==> config.mk <==
export PLATFORM = asap7
export DESIGN_NAME = uart_rx
export DESIGN_NICKNAME = d
export VERILOG_FILES = /design/src/rtl/uart_rx.sv
export SDC_FILE = /design/constraint.sdc
export NUM_CORES = 1
export LEC_CHECK = 0
export BUFFER_PORTS_ARGS = -buffer_cell BUFx2_ASAP7_75t_R
export CAP_MARGIN = 0
export CORE_ASPECT_RATIO = 1.75
export CORE_MARGIN = 1.5
export CORE_UTILIZATION = 64
export CORNER = TC
export CTS_BUF_LIST = BUFx4_ASAP7_75t_R BUFx8_ASAP7_75t_R BUFx16f_ASAP7_75t_R
export CTS_CLUSTER_DIAMETER = 10
export DETAILED_ROUTE_END_ITERATION = 8
export PLACE_DENSITY_LB_ADDON = 0.2
export SYNTH_ARGS = -nofsm -noshare
export SYNTH_HDL_FRONTEND = slang
export SYNTH_SLANG_ARGS = --single-unit
==> constraint.sdc <==
# times in ps, capacitances in fF
create_clock -name clk_i -period 490 [get_ports clk_i]
set_input_delay 73.5 -clock clk_i [delete_from_list [all_inputs] [get_ports clk_i]]
set_output_delay 73.5 -clock clk_i [all_outputs]
set_load 2 [all_outputs]
==> src/rtl/uart_rx.sv <==
// UART receiver: 8N1, LSB first, mid-bit sampling from a down-counting baud timer.
// Holds one received byte with valid/ready handshake, frame-error pulse and sticky overrun.
module uart_rx #(
  parameter int unsigned CLK_CYCLES = 100_000_000,
  parameter int unsigned BAUD_RATE  = 19200
) (
  input  logic       clk_i,
  input  logic       rst_i,
  input  logic       rx_i,
  input  logic       rx_ready_i,
  output logic [7:0] rx_byte_o,
  output logic       rx_valid_o,
  output logic       rx_frame_err_o,
  output logic       rx_overrun_o,
  output logic       is_receiving_o
);

  localparam int unsigned ONE_BAUD = CLK_CYCLES / BAUD_RATE;
  localparam int unsigned HALF     = ONE_BAUD / 2;
  localparam int unsigned TIMER_W  = (ONE_BAUD > 2) ? $clog2(ONE_BAUD) : 1;

  localparam logic [TIMER_W-1:0] HalfLoad = TIMER_W'(HALF - 1);
  localparam logic [TIMER_W-1:0] BaudLoad = TIMER_W'(ONE_BAUD - 1);

  typedef enum logic [2:0] {
    RxIdle,
    RxStart,
    RxData,
    RxStop,
    RxBreak
  } rx_state_e;

  rx_state_e          state_q;
  logic [TIMER_W-1:0] timer_q;
  logic [2:0]         bit_cnt_q;
  logic [7:0]         shift_q;
  logic               rx_meta_q;
  logic               rx_s;
  logic [7:0]         byte_q;
  logic               valid_q;
  logic               frame_err_q;
  logic               overrun_q;

  always_ff @(posedge clk_i) begin
    if (rst_i) begin
      state_q     <= RxIdle;
      timer_q     <= '0;
      bit_cnt_q   <= '0;
      shift_q     <= '0;
      rx_meta_q   <= 1'b1;
      rx_s        <= 1'b1;
      byte_q      <= '0;
      valid_q     <= 1'b0;
      frame_err_q <= 1'b0;
      overrun_q   <= 1'b0;
    end else begin
      rx_meta_q   <= rx_i;
      rx_s        <= rx_meta_q;
      frame_err_q <= 1'b0;

      // A delivery later in this block overrides the consume when both happen together.
      if (valid_q && rx_ready_i) begin
        valid_q <= 1'b0;
      end

      case (state_q)
        RxIdle: begin
          if (!rx_s) begin
            timer_q <= HalfLoad;
            state_q <= RxStart;
          end
        end
        RxStart: begin
          if (timer_q != '0) begin
            timer_q <= timer_q - TIMER_W'(1);
          end else if (!rx_s) begin
            timer_q   <= BaudLoad;
            bit_cnt_q <= '0;
            state_q   <= RxData;
          end else begin
            state_q <= RxIdle;
          end
        end
        RxData: begin
          if (timer_q != '0) begin
            timer_q <= timer_q - TIMER_W'(1);
          end else begin
            shift_q   <= {rx_s, shift_q[7:1]};
            timer_q   <= BaudLoad;
            bit_cnt_q <= bit_cnt_q + 3'd1;
            if (bit_cnt_q == 3'd7) begin
              state_q <= RxStop;
            end
          end
        end
        RxStop: begin
          if (timer_q != '0) begin
            timer_q <= timer_q - TIMER_W'(1);
          end else if (rx_s) begin
            state_q <= RxIdle;
            if (!valid_q || rx_ready_i) begin
              byte_q  <= shift_q;
              valid_q <= 1'b1;
            end else begin
              overrun_q <= 1'b1;
            end
          end else begin
            frame_err_q <= 1'b1;
            state_q     <= RxBreak;
          end
        end
        RxBreak: begin
          if (rx_s) begin
            state_q <= RxIdle;
          end
        end
        default: state_q <= RxIdle;
      endcase
    end
  end

  assign rx_byte_o      = byte_q;
  assign rx_valid_o     = valid_q;
  assign rx_frame_err_o = frame_err_q;
  assign rx_overrun_o   = overrun_q;
  assign is_receiving_o = (state_q != RxIdle);

endmodule

==> flow_metrics.tcl, run 1 <==
set metrics [dict create \
    outcome "completed" \
    pre_cts_ws_ps 171.3 \
    io_pins 16 \
    grt_overflow 0 \
    row_count 33 \
    routed-wl-m3_microns 303 \
    tritoncts "done" \
    dp_hpwl_microns 364.2 \
    multi_input_area_sq_um 16.27 \
    period_share_pct 63.81 \
    clockRootBuffer "BUFx4" \
    fin_ws_ps 177.3 \
    yosysMostFrequentCell "DFFHQNx1" \
    hp-class "in -> reg" \
    arrival_ps 365 \
    end_kind "flip-flop" \
    power_density_mw_per_mm2 8587 \
    rrSetupSlack_ps 177 \
    wirelength_microns 512 \
    holdPathEnd "rx_meta_q$_SDFF_PP1_" \
    areaGrowthSynthToFinish_pct 8.698 \
    wl_per_cell_microns 1.625 \
    fillers 273 \
    critPathLaunchType "flip-flop" \
    synth_area_leader_cell "DFFHQNx1" \
    syn-num-nets 244 \
    wl_m2_microns 171 \
    grt_usage_pct 6.518 \
    initial_core_util_pct 65.69 \
    min_from "rx_i" \
    firstDrtPassIters 3 \
    hold_violations 0 \
    yosysWarnings 1 \
    ys_types 32 \
    worstMarginPinSlew_ps 139.5 \
    syn_area_sq_um 30.34 \
    drc_errors 0 \
    vias 2067 \
    postCtsHoldBufs 0 \
    cts_inserted_buffers 5 \
    leakage_nw 29.15 \
    max_freq_ghz 3.198 \
    relSlewSlack_pct 56.42 \
    gp_congestion 0.5310 \
    synth_common_cells "40 x DFFHQNx1, 28 x INVx1, 25 x NAND2x1" \
    clock-sinks 40 \
    r2r_end "timer_q[1]$_SDFFE_PP0P_" \
    finalCriticalPeriod_ps 312.7 \
    synth-seq-cells 40 \
    slew_violations 0 \
    fin_util_pct 71.40 \
    antennaDiodeCount 0 \
    maxCapViolCount 0 \
    syn_inst 240 \
    crit_required_ps 543 \
    htree_levels 2 \
    synth.top_cell.area_share_pct 38.44 \
    core-area_sq_um 46.19 \
    dominantRegCellSynth "DFFHQNx1" \
    reg2reg_from "timer_q[0]$_SDFFE_PP0P_" \
    rsz0062_at_grt "no" \
    skew_ps 2.991 \
    hold_depth 2 \
    setup_viol 0 \
    die_area_sq_um 99.33 \
    syn_avg_cell_area_sq_um 0.1264 \
    drt_first_iter_violations 53 \
    ys_seq_area_share_pct 38.44 \
    clkLatencyLatePin_ps 56 \
    clkSlewWorstSetupHoldPaths_ps 24 \
    path_class "reg -> reg" \
    grt_max_degree 32 \
    worst-r2r-cell-count 5 \
    grt_pass1_wl_microns 865 \
    crit_fanout 15 \
    viasPerCell 6.562 \
    ant_nets 0 \
    synth-async-reset-ratio_pct 0 \
    drive_gt1_share_pct 25.70 \
    cts_setup_buffers 0 \
    synth_area_leaders "DFFHQNx1 38%, NAND2x1 7.2%, OR3x1 6.3%" \
    die_h_microns 12.11 \
    portBuffers 15 \
    fin_setup_tns_ps 0 \
    register_area_sq_um 11.66 \
    m4_length_microns 22 \
    final_nets 252 \
    cts_buffer_depth 2 \
    die_w_microns 8.204 \
    cts_resized 0 \
    grt_pass1_vias 2043 \
    ir_drop_mv 4.199 \
]
## kinds of logic (layout without fill, tap and decap cells)
family	count (synthesis)	in the layout	share of synthesized area [%]
xor gates and xnor gates	2	2	1.105
DFF	40	40	38.44
buffers and inverters	42	51	7.929
and+or+nand+nor	93	93	29.60
AOI/OAI and AO/OA	63	63	22.92
## metal layers
layer | up-vias | GRT usage, % | share of wire [%]
M1 | 842 | - | -
M2 | 1148 | 11.98 | 33
M3 | 60 | 15.27 | 59
M4 | 17 | 1.733 | 4.3
M5 | 0 | 2.165 | 2.7
M6 | 0 | 0 | 0
M7 | - | 0 | 0
## final cells by class
| cell class | instances | share of cell area [%] |
|---|---|---|
| inverter | 28 | 3.714 |
| tap | 66 | 5.836 |
| multi-input combinational | 158 | 49.34 |
| timing repair buffer | 15 | 3.316 |
| clock inverter | 2 | 0.3537 |
| sequential | 40 | 35.37 |
| clock buffer | 6 | 2.078 |
## metrics by stage
step	instances	power (mW)	hold slack (ps)	cell area [sq um]
4_1_cts	315	0.2834	36.39	32.98
5_1_grt	315	0.2917	35.34	32.98
6_report	315	0.2832	37.23	32.98
3_5_place_dp	307	0.2283	46.88	32.18
3_3_place_gp	307	0.2275	46.82	32.18
2_1_floorplan	240	0.2243	45.68	30.34
## where the power goes
part | switching (mW) | internal, mW | leakage (nW)
Combinational | 0.0582 | 0.0472 | 19.4
Clock | 0.0323 | 0.0263 | 0.938
Sequential | 0.0104 | 0.109 | 8.80
## sequential cells by signal, summed over array words and instances (netlist names), 3 cells and up
name,cells
bit_cnt_q,3
rx_byte_o,8
shift_q,8
state_q,3
timer_q,13
## placed cells by master (no fill, tap or decap), types with 6 or more instances in the layout
master	n
AND2x2	9
AND3x1	9
OA21x2	9
NAND2x1	25
AO21x1	21
OR3x1	22
DFFHQNx1	40
OA211x2	13
NOR2x1	6
BUFx2	15
INVx1	28
AOI21x1	11
## worst max-delay path by stage
stage / endpoint / cells after the start / startpoint / slack, ps
2_1_floorplan: bit_cnt_q[2]$_SDFFE_PP0P_ / 5 / timer_q[11]$_SDFFE_PP0P_ / 221
3_3_place_gp: shift_q[4]$_SDFFE_PP0P_ / 3 / rst_i / 175
3_5_place_dp: state_q[1]$_SDFFE_PP0P_ / 4 / rst_i / 171
4_1_cts: timer_q[1]$_SDFFE_PP0P_ / 5 / timer_q[0]$_SDFFE_PP0P_ / 178
5_1_grt: timer_q[1]$_SDFFE_PP0P_ / 5 / timer_q[0]$_SDFFE_PP0P_ / 168
6_report: timer_q[1]$_SDFFE_PP0P_ / 5 / timer_q[0]$_SDFFE_PP0P_ / 177
## critical path, cell delays in order (launching register included)
cell and delay [ps]:
DFFHQNx1 81, AND4x2 56, AND3x4 43, OAI22x1 46
OA211x2 57, OA21x2 24
Power figures use the tool's default switching activity.
==> run 2: changes to the inputs <==
CORE_UTILIZATION = 54   (was 64)
clock period = 280 ps   (was 490 ps; I/O delays follow)
==> flow_metrics.tcl, run 2 (synthesized netlist as in run 1, its figures left out) <==
set metrics [dict create \
    die_w_microns 8.666 \
    clkPwrFrac_pct 20.2 \
    max_flop_register "timer_q" \
    clock-sinks 40 \
    maxCapViolCount 0 \
    hold_violations 0 \
    core-area_sq_um 54.59 \
    critPathLaunchType "flip-flop" \
    htree_levels 2 \
    ir_drop_mv 7.927 \
    dp_hpwl_microns 415.2 \
    firstDrtPassIters 2 \
    tritoncts "done" \
    final_common_cell "DFFHQNx1" \
    setup_viol 0 \
    fin_util_pct 64.40 \
    worstMarginPinSlew_ps 133.2 \
    post_dp_cell_area_sq_um 34.13 \
    switching_share_pct 33.92 \
    viasPerCell 6.103 \
    routed-wl-m3_microns 320 \
    grt_usage_pct 6.055 \
    final_nets 272 \
    register_area_sq_um 11.66 \
    grt_max_degree 31 \
    crit_required_ps 331 \
    die_area_sq_um 111.9 \
    cts_inserted_buffers 5 \
    intPower_mw 0.3512 \
    drt_first_iter_violations 33 \
    fin_setup_tns_ps 0 \
    antennaDiodeCount 0 \
    initial_core_util_pct 55.58 \
    period_share_pct 97.59 \
    wl_per_cell_microns 1.582 \
    row_count 36 \
    finalCriticalPeriod_ps 273.3 \
    grt_pass1_vias 2081 \
    max_freq_ghz 3.659 \
    areaGrowthSynthToFinish_pct 15.86 \
    grt_overflow 0 \
    pwr-share-comb_pct 42.1 \
    die_h_microns 12.92 \
    end_kind "flip-flop" \
    wl_m2_microns 179 \
    clkSlewWorstSetupHoldPaths_ps 23 \
    ant_nets 0 \
    gp_congestion 0.5276 \
    largest_reg_flops 13 \
    drive_gt1_share_pct 31.72 \
    io_pins 16 \
    power.switching_mw 0.1803 \
    dp.cells 332 \
    power_density_mw_per_mm2 15120 \
    final_area_sq_um 35.15 \
    slew_violations 0 \
    path_class "reg -> reg" \
    wirelength_microns 538 \
    seqPwrFrac_pct 37.7 \
    drc_errors 0 \
    clockRootBuffer "BUFx4" \
    clkLatencyLatePin_ps 56 \
    vias 2075 \
    outcome "completed" \
    hold_slack_ps 6.193 \
    instances_no_fill 340 \
    cts_buffer_depth 2 \
    relSlewSlack_pct 58.38 \
    layout_common_cells "40 x DFFHQNx1, 28 x INVx1, 24 x NAND2x1" \
    portBuffers 15 \
    postCtsHoldBufs 0 \
    arrival_ps 325 \
    leakage_nw 33.03 \
    skew_ps 3.721 \
    multi_input_area_sq_um 16.34 \
    crit_fanout 8 \
    grt_pass1_wl_microns 894 \
    fillers 306 \
    hp-class "in -> reg" \
    m4_length_microns 23 \
]
==> run 2: power by group through the flow <==
| stage | clock network (mW) | logic, mW | registers, mW |
|---|---|---|---|
| 5_1_grt | 0.114 | 0.232 | 0.201 |
| 2_1_floorplan | 0 | 0.183 | 0.210 |
| 3_5_place_dp | 0 | 0.218 | 0.208 |
| 3_3_place_gp | 0 | 0.217 | 0.208 |
| 4_1_cts | 0.108 | 0.219 | 0.201 |
| 6_report | 0.107 | 0.224 | 0.200 |
==> run 2: final cells by class <==
| cell class | instances | area share (%) |
|---|---|---|
| Sequential cell | 40 | 33.18 |
| Multi-Input combinational cell | 158 | 46.50 |
| Timing Repair Buffer | 35 | 8.420 |
| Inverter | 28 | 3.484 |
| Tap cell | 72 | 5.973 |
| Clock buffer | 7 | 2.447 |
==> run 2: what timing repair did <==
item                                    4_1_cts  5_1_grt
endpoints found under the setup margin        0       12
resized for setup                             0        2
setup buffers                                 0        1
==> run 2: through the flow <==
| step | setup WS [ps] | power [mW] |
|---|---|---|
| 2_1_floorplan | 11.17 | 0.3926 |
| 3_5_place_dp | 0.4687 | 0.4258 |
| 3_3_place_gp | 2.666 | 0.4246 |
| 6_report | 6.736 | 0.5315 |
| 4_1_cts | 0.6725 | 0.5279 |
| 5_1_grt | -0.2396 | 0.5471 |
==> run 2: path summary, 6_finish.rpt <==
check                                        startpoint                   endpoint  slack [ps]  depth (start not counted)
worst min register to register     rx_meta_q$_SDFF_PP1_            rx_s$_SDFF_PP1_          46                          1
worst max register to register  timer_q[5]$_SDFFE_PP0P_  rx_byte_o[1]$_SDFFE_PP0P_           7                          6
worst min-delay path                               rx_i       rx_meta_q$_SDFF_PP1_           6                          2
worst max-delay path            timer_q[5]$_SDFFE_PP0P_  rx_byte_o[1]$_SDFFE_PP0P_           7                          6
==> run 2: worst max-delay path: stages (launching register included) <==
cell	delay, ps
DFFHQNx1	66
AND4x2	48
AND3x4	38
BUFx3	29
AND5x2	51
OR3x1	24
NAND2x1	10
==> run 2: routing by layer <==
layer | global-route usage, % | vias to the layer above | share of wire (%)
M1 | - | 881 | -
M6 | 0 | 0 | 0
M5 | 1.809 | 0 | 2.8
M3 | 15.31 | 65 | 59
M7 | 0 | - | 0
M2 | 9.958 | 1117 | 33
M4 | 1.648 | 12 | 4.3
==> run 3: changes to the inputs <==
BUFFER_PORTS_ARGS = default   (was -buffer_cell BUFx2_ASAP7_75t_R)
CORE_ASPECT_RATIO = default   (was 1.75)
CORE_UTILIZATION = 56   (was 54)
DONT_BUFFER_PORTS = 1   (was default)
==> flow_metrics.tcl, run 3 (synthesized netlist as in run 1, its figures left out) <==
set metrics [dict create \
    path_cells "AND4x1 -> AND3x4 -> BUFx3 -> AND5x2 -> OR3x1 -> NAND2x1" \
    postCtsHoldBufs 2 \
    die_w_microns 10.36 \
    core-area_sq_um 51.55 \
    final_common_cell "DFFHQNx1" \
    end_kind "flip-flop" \
    drive_gt1_share_pct 27.73 \
    fin_setup_tns_ps 0 \
    htree_levels 2 \
    hold_slack_ps 5.301 \
    viasPerCell 6.818 \
    period_share_pct 96.62 \
    outcome "completed" \
    grt_overflow 0 \
    pwr-share-comb_pct 40.2 \
    leakage_nw 31.10 \
    cts_inserted_buffers 5 \
    cpPeakStageDelay_ps 64 \
    worstMarginPinSlew_ps 141.0 \
    dp_hpwl_microns 372.2 \
    crit_required_ps 334 \
    path_class "reg -> reg" \
    layout_common_cells "40 x DFFHQNx1, 28 x INVx1, 25 x NAND2x1" \
    critPathSlowestCell "DFFHQNx1" \
    intPower_mw 0.3495 \
    cts_buffer_depth 2 \
    switching_share_pct 34.33 \
    arrival_ps 325 \
    cts_resized 0 \
    wl_per_cell_microns 1.698 \
    slew_violations 0 \
    reg2reg_from "timer_q[4]$_SDFFE_PP0P_" \
    grt_pass1_wl_microns 846 \
    areaGrowthSynthToFinish_pct 10.48 \
    clockRootBuffer "BUFx4" \
    ir_drop_mv 3.999 \
    vias 2100 \
    power.switching_mw 0.1827 \
    clkPwrFrac_pct 22.2 \
    rsz0062_at_grt "no" \
    wirelength_microns 523 \
    min_from "rst_i" \
    finalCriticalPeriod_ps 270.5 \
    tritoncts "done" \
    row_count 26 \
    hold_violations 0 \
    maxCapViolCount 0 \
    relSlewSlack_pct 55.93 \
    final_nets 259 \
    cp_num_buf_inv 1 \
    worst-r2r-cell-count 6 \
    max_freq_ghz 3.696 \
    holdPathEnd "state_q[1]$_SDFFE_PP0P_" \
    clkSlewWorstSetupHoldPaths_ps 25 \
    seqPwrFrac_pct 37.6 \
    grt_max_degree 30 \
    portBuffers 0 \
    setup_viol 0 \
    rrSetupSlack_ps 9 \
    crit_fanout 9 \
    grt_usage_pct 5.896 \
    max_flop_register "timer_q" \
    power_density_mw_per_mm2 15880 \
    ant_nets 0 \
    largest_reg_flops 13 \
    path_delay_family "simple AND/OR/NAND/NOR gates" \
    io_pins 16 \
    gp_congestion 0.5299 \
    initial_core_util_pct 58.85 \
    clock-sinks 40 \
    clkLatencyLatePin_ps 57 \
    die_area_sq_um 107.3 \
    die_h_microns 10.36 \
    grt_pass1_vias 1854 \
    cts_setup_buffers 0 \
    critPathLaunchType "flip-flop" \
    drc_errors 0 \
    drt_first_iter_violations 70 \
    hp-class "in -> reg" \
    hold_depth 2 \
    r2r_end "rx_byte_o[0]$_SDFFE_PP0P_" \
    skew_ps 3.136 \
    antennaDiodeCount 0 \
    firstDrtPassIters 2 \
]
-- run 3: worst max-delay path by stage --
stage	startpoint	endpoint	slack (ps)	cells past startpoint
after detailed placement	timer_q[4]$_SDFFE_PP0P_	rx_byte_o[0]$_SDFFE_PP0P_	15	6
after global routing	timer_q[4]$_SDFFE_PP0P_	rx_byte_o[2]$_SDFFE_PP0P_	3	6
after CTS	timer_q[4]$_SDFFE_PP0P_	rx_byte_o[0]$_SDFFE_PP0P_	11	6
after floorplan	timer_q[11]$_SDFFE_PP0P_	bit_cnt_q[2]$_SDFFE_PP0P_	11	5
final	timer_q[4]$_SDFFE_PP0P_	rx_byte_o[0]$_SDFFE_PP0P_	9	6
after global placement	timer_q[10]$_SDFFE_PP0P_	bit_cnt_q[2]$_SDFFE_PP0P_	18	5
-- run 3: layer usage --
layer	up-vias	global-route usage, %	wire length (microns)
M7	-	0	0
M6	0	0	0
M5	0	1.681	12
M4	13	1.922	37
M3	86	10.58	233
M2	1145	14.58	240
M1	856	-	-
-- run 3: cell type report --
| class | count | area [sq um] |
|---|---|---|
| clock buffers | 6 | 0.8311 |
| clock inverters | 2 | 0.1312 |
| fillers | 289 | 18.04 |
| inverters | 28 | 1.225 |
| multi-input cells | 158 | 16.27 |
| flip-flops and latches | 40 | 11.66 |
| well taps | 52 | 1.516 |
| repair buffers | 22 | 1.881 |
-- run 3: power groups by stage --
| stage | Clock [mW] | Combinational, mW | Sequential, mW |
|---|---|---|---|
| 5_1_grt | 0.124 | 0.222 | 0.201 |
| 2_1_floorplan | 0 | 0.183 | 0.210 |
| 4_1_cts | 0.119 | 0.213 | 0.200 |
| 3_5_place_dp | 0 | 0.209 | 0.207 |
| 6_report | 0.118 | 0.214 | 0.200 |
| 3_3_place_gp | 0 | 0.208 | 0.208 |
-- run 3: stage by stage --
step / instance area (sq um) / total power [mW] / setup WS [ps] / instances / utilization [%]
global route: 33.52 / 0.5475 / 3.343 / 308 / 65.02
CTS: 33.45 / 0.5313 / 10.56 / 307 / 64.88
floorplan: 30.34 / 0.3926 / 11.17 / 240 / -
finish: 33.52 / 0.5322 / 9.455 / 308 / 65.02
global placement: 32.34 / 0.4153 / 17.79 / 297 / 62.73
detailed placement: 32.34 / 0.4166 / 14.92 / 297 / 62.73
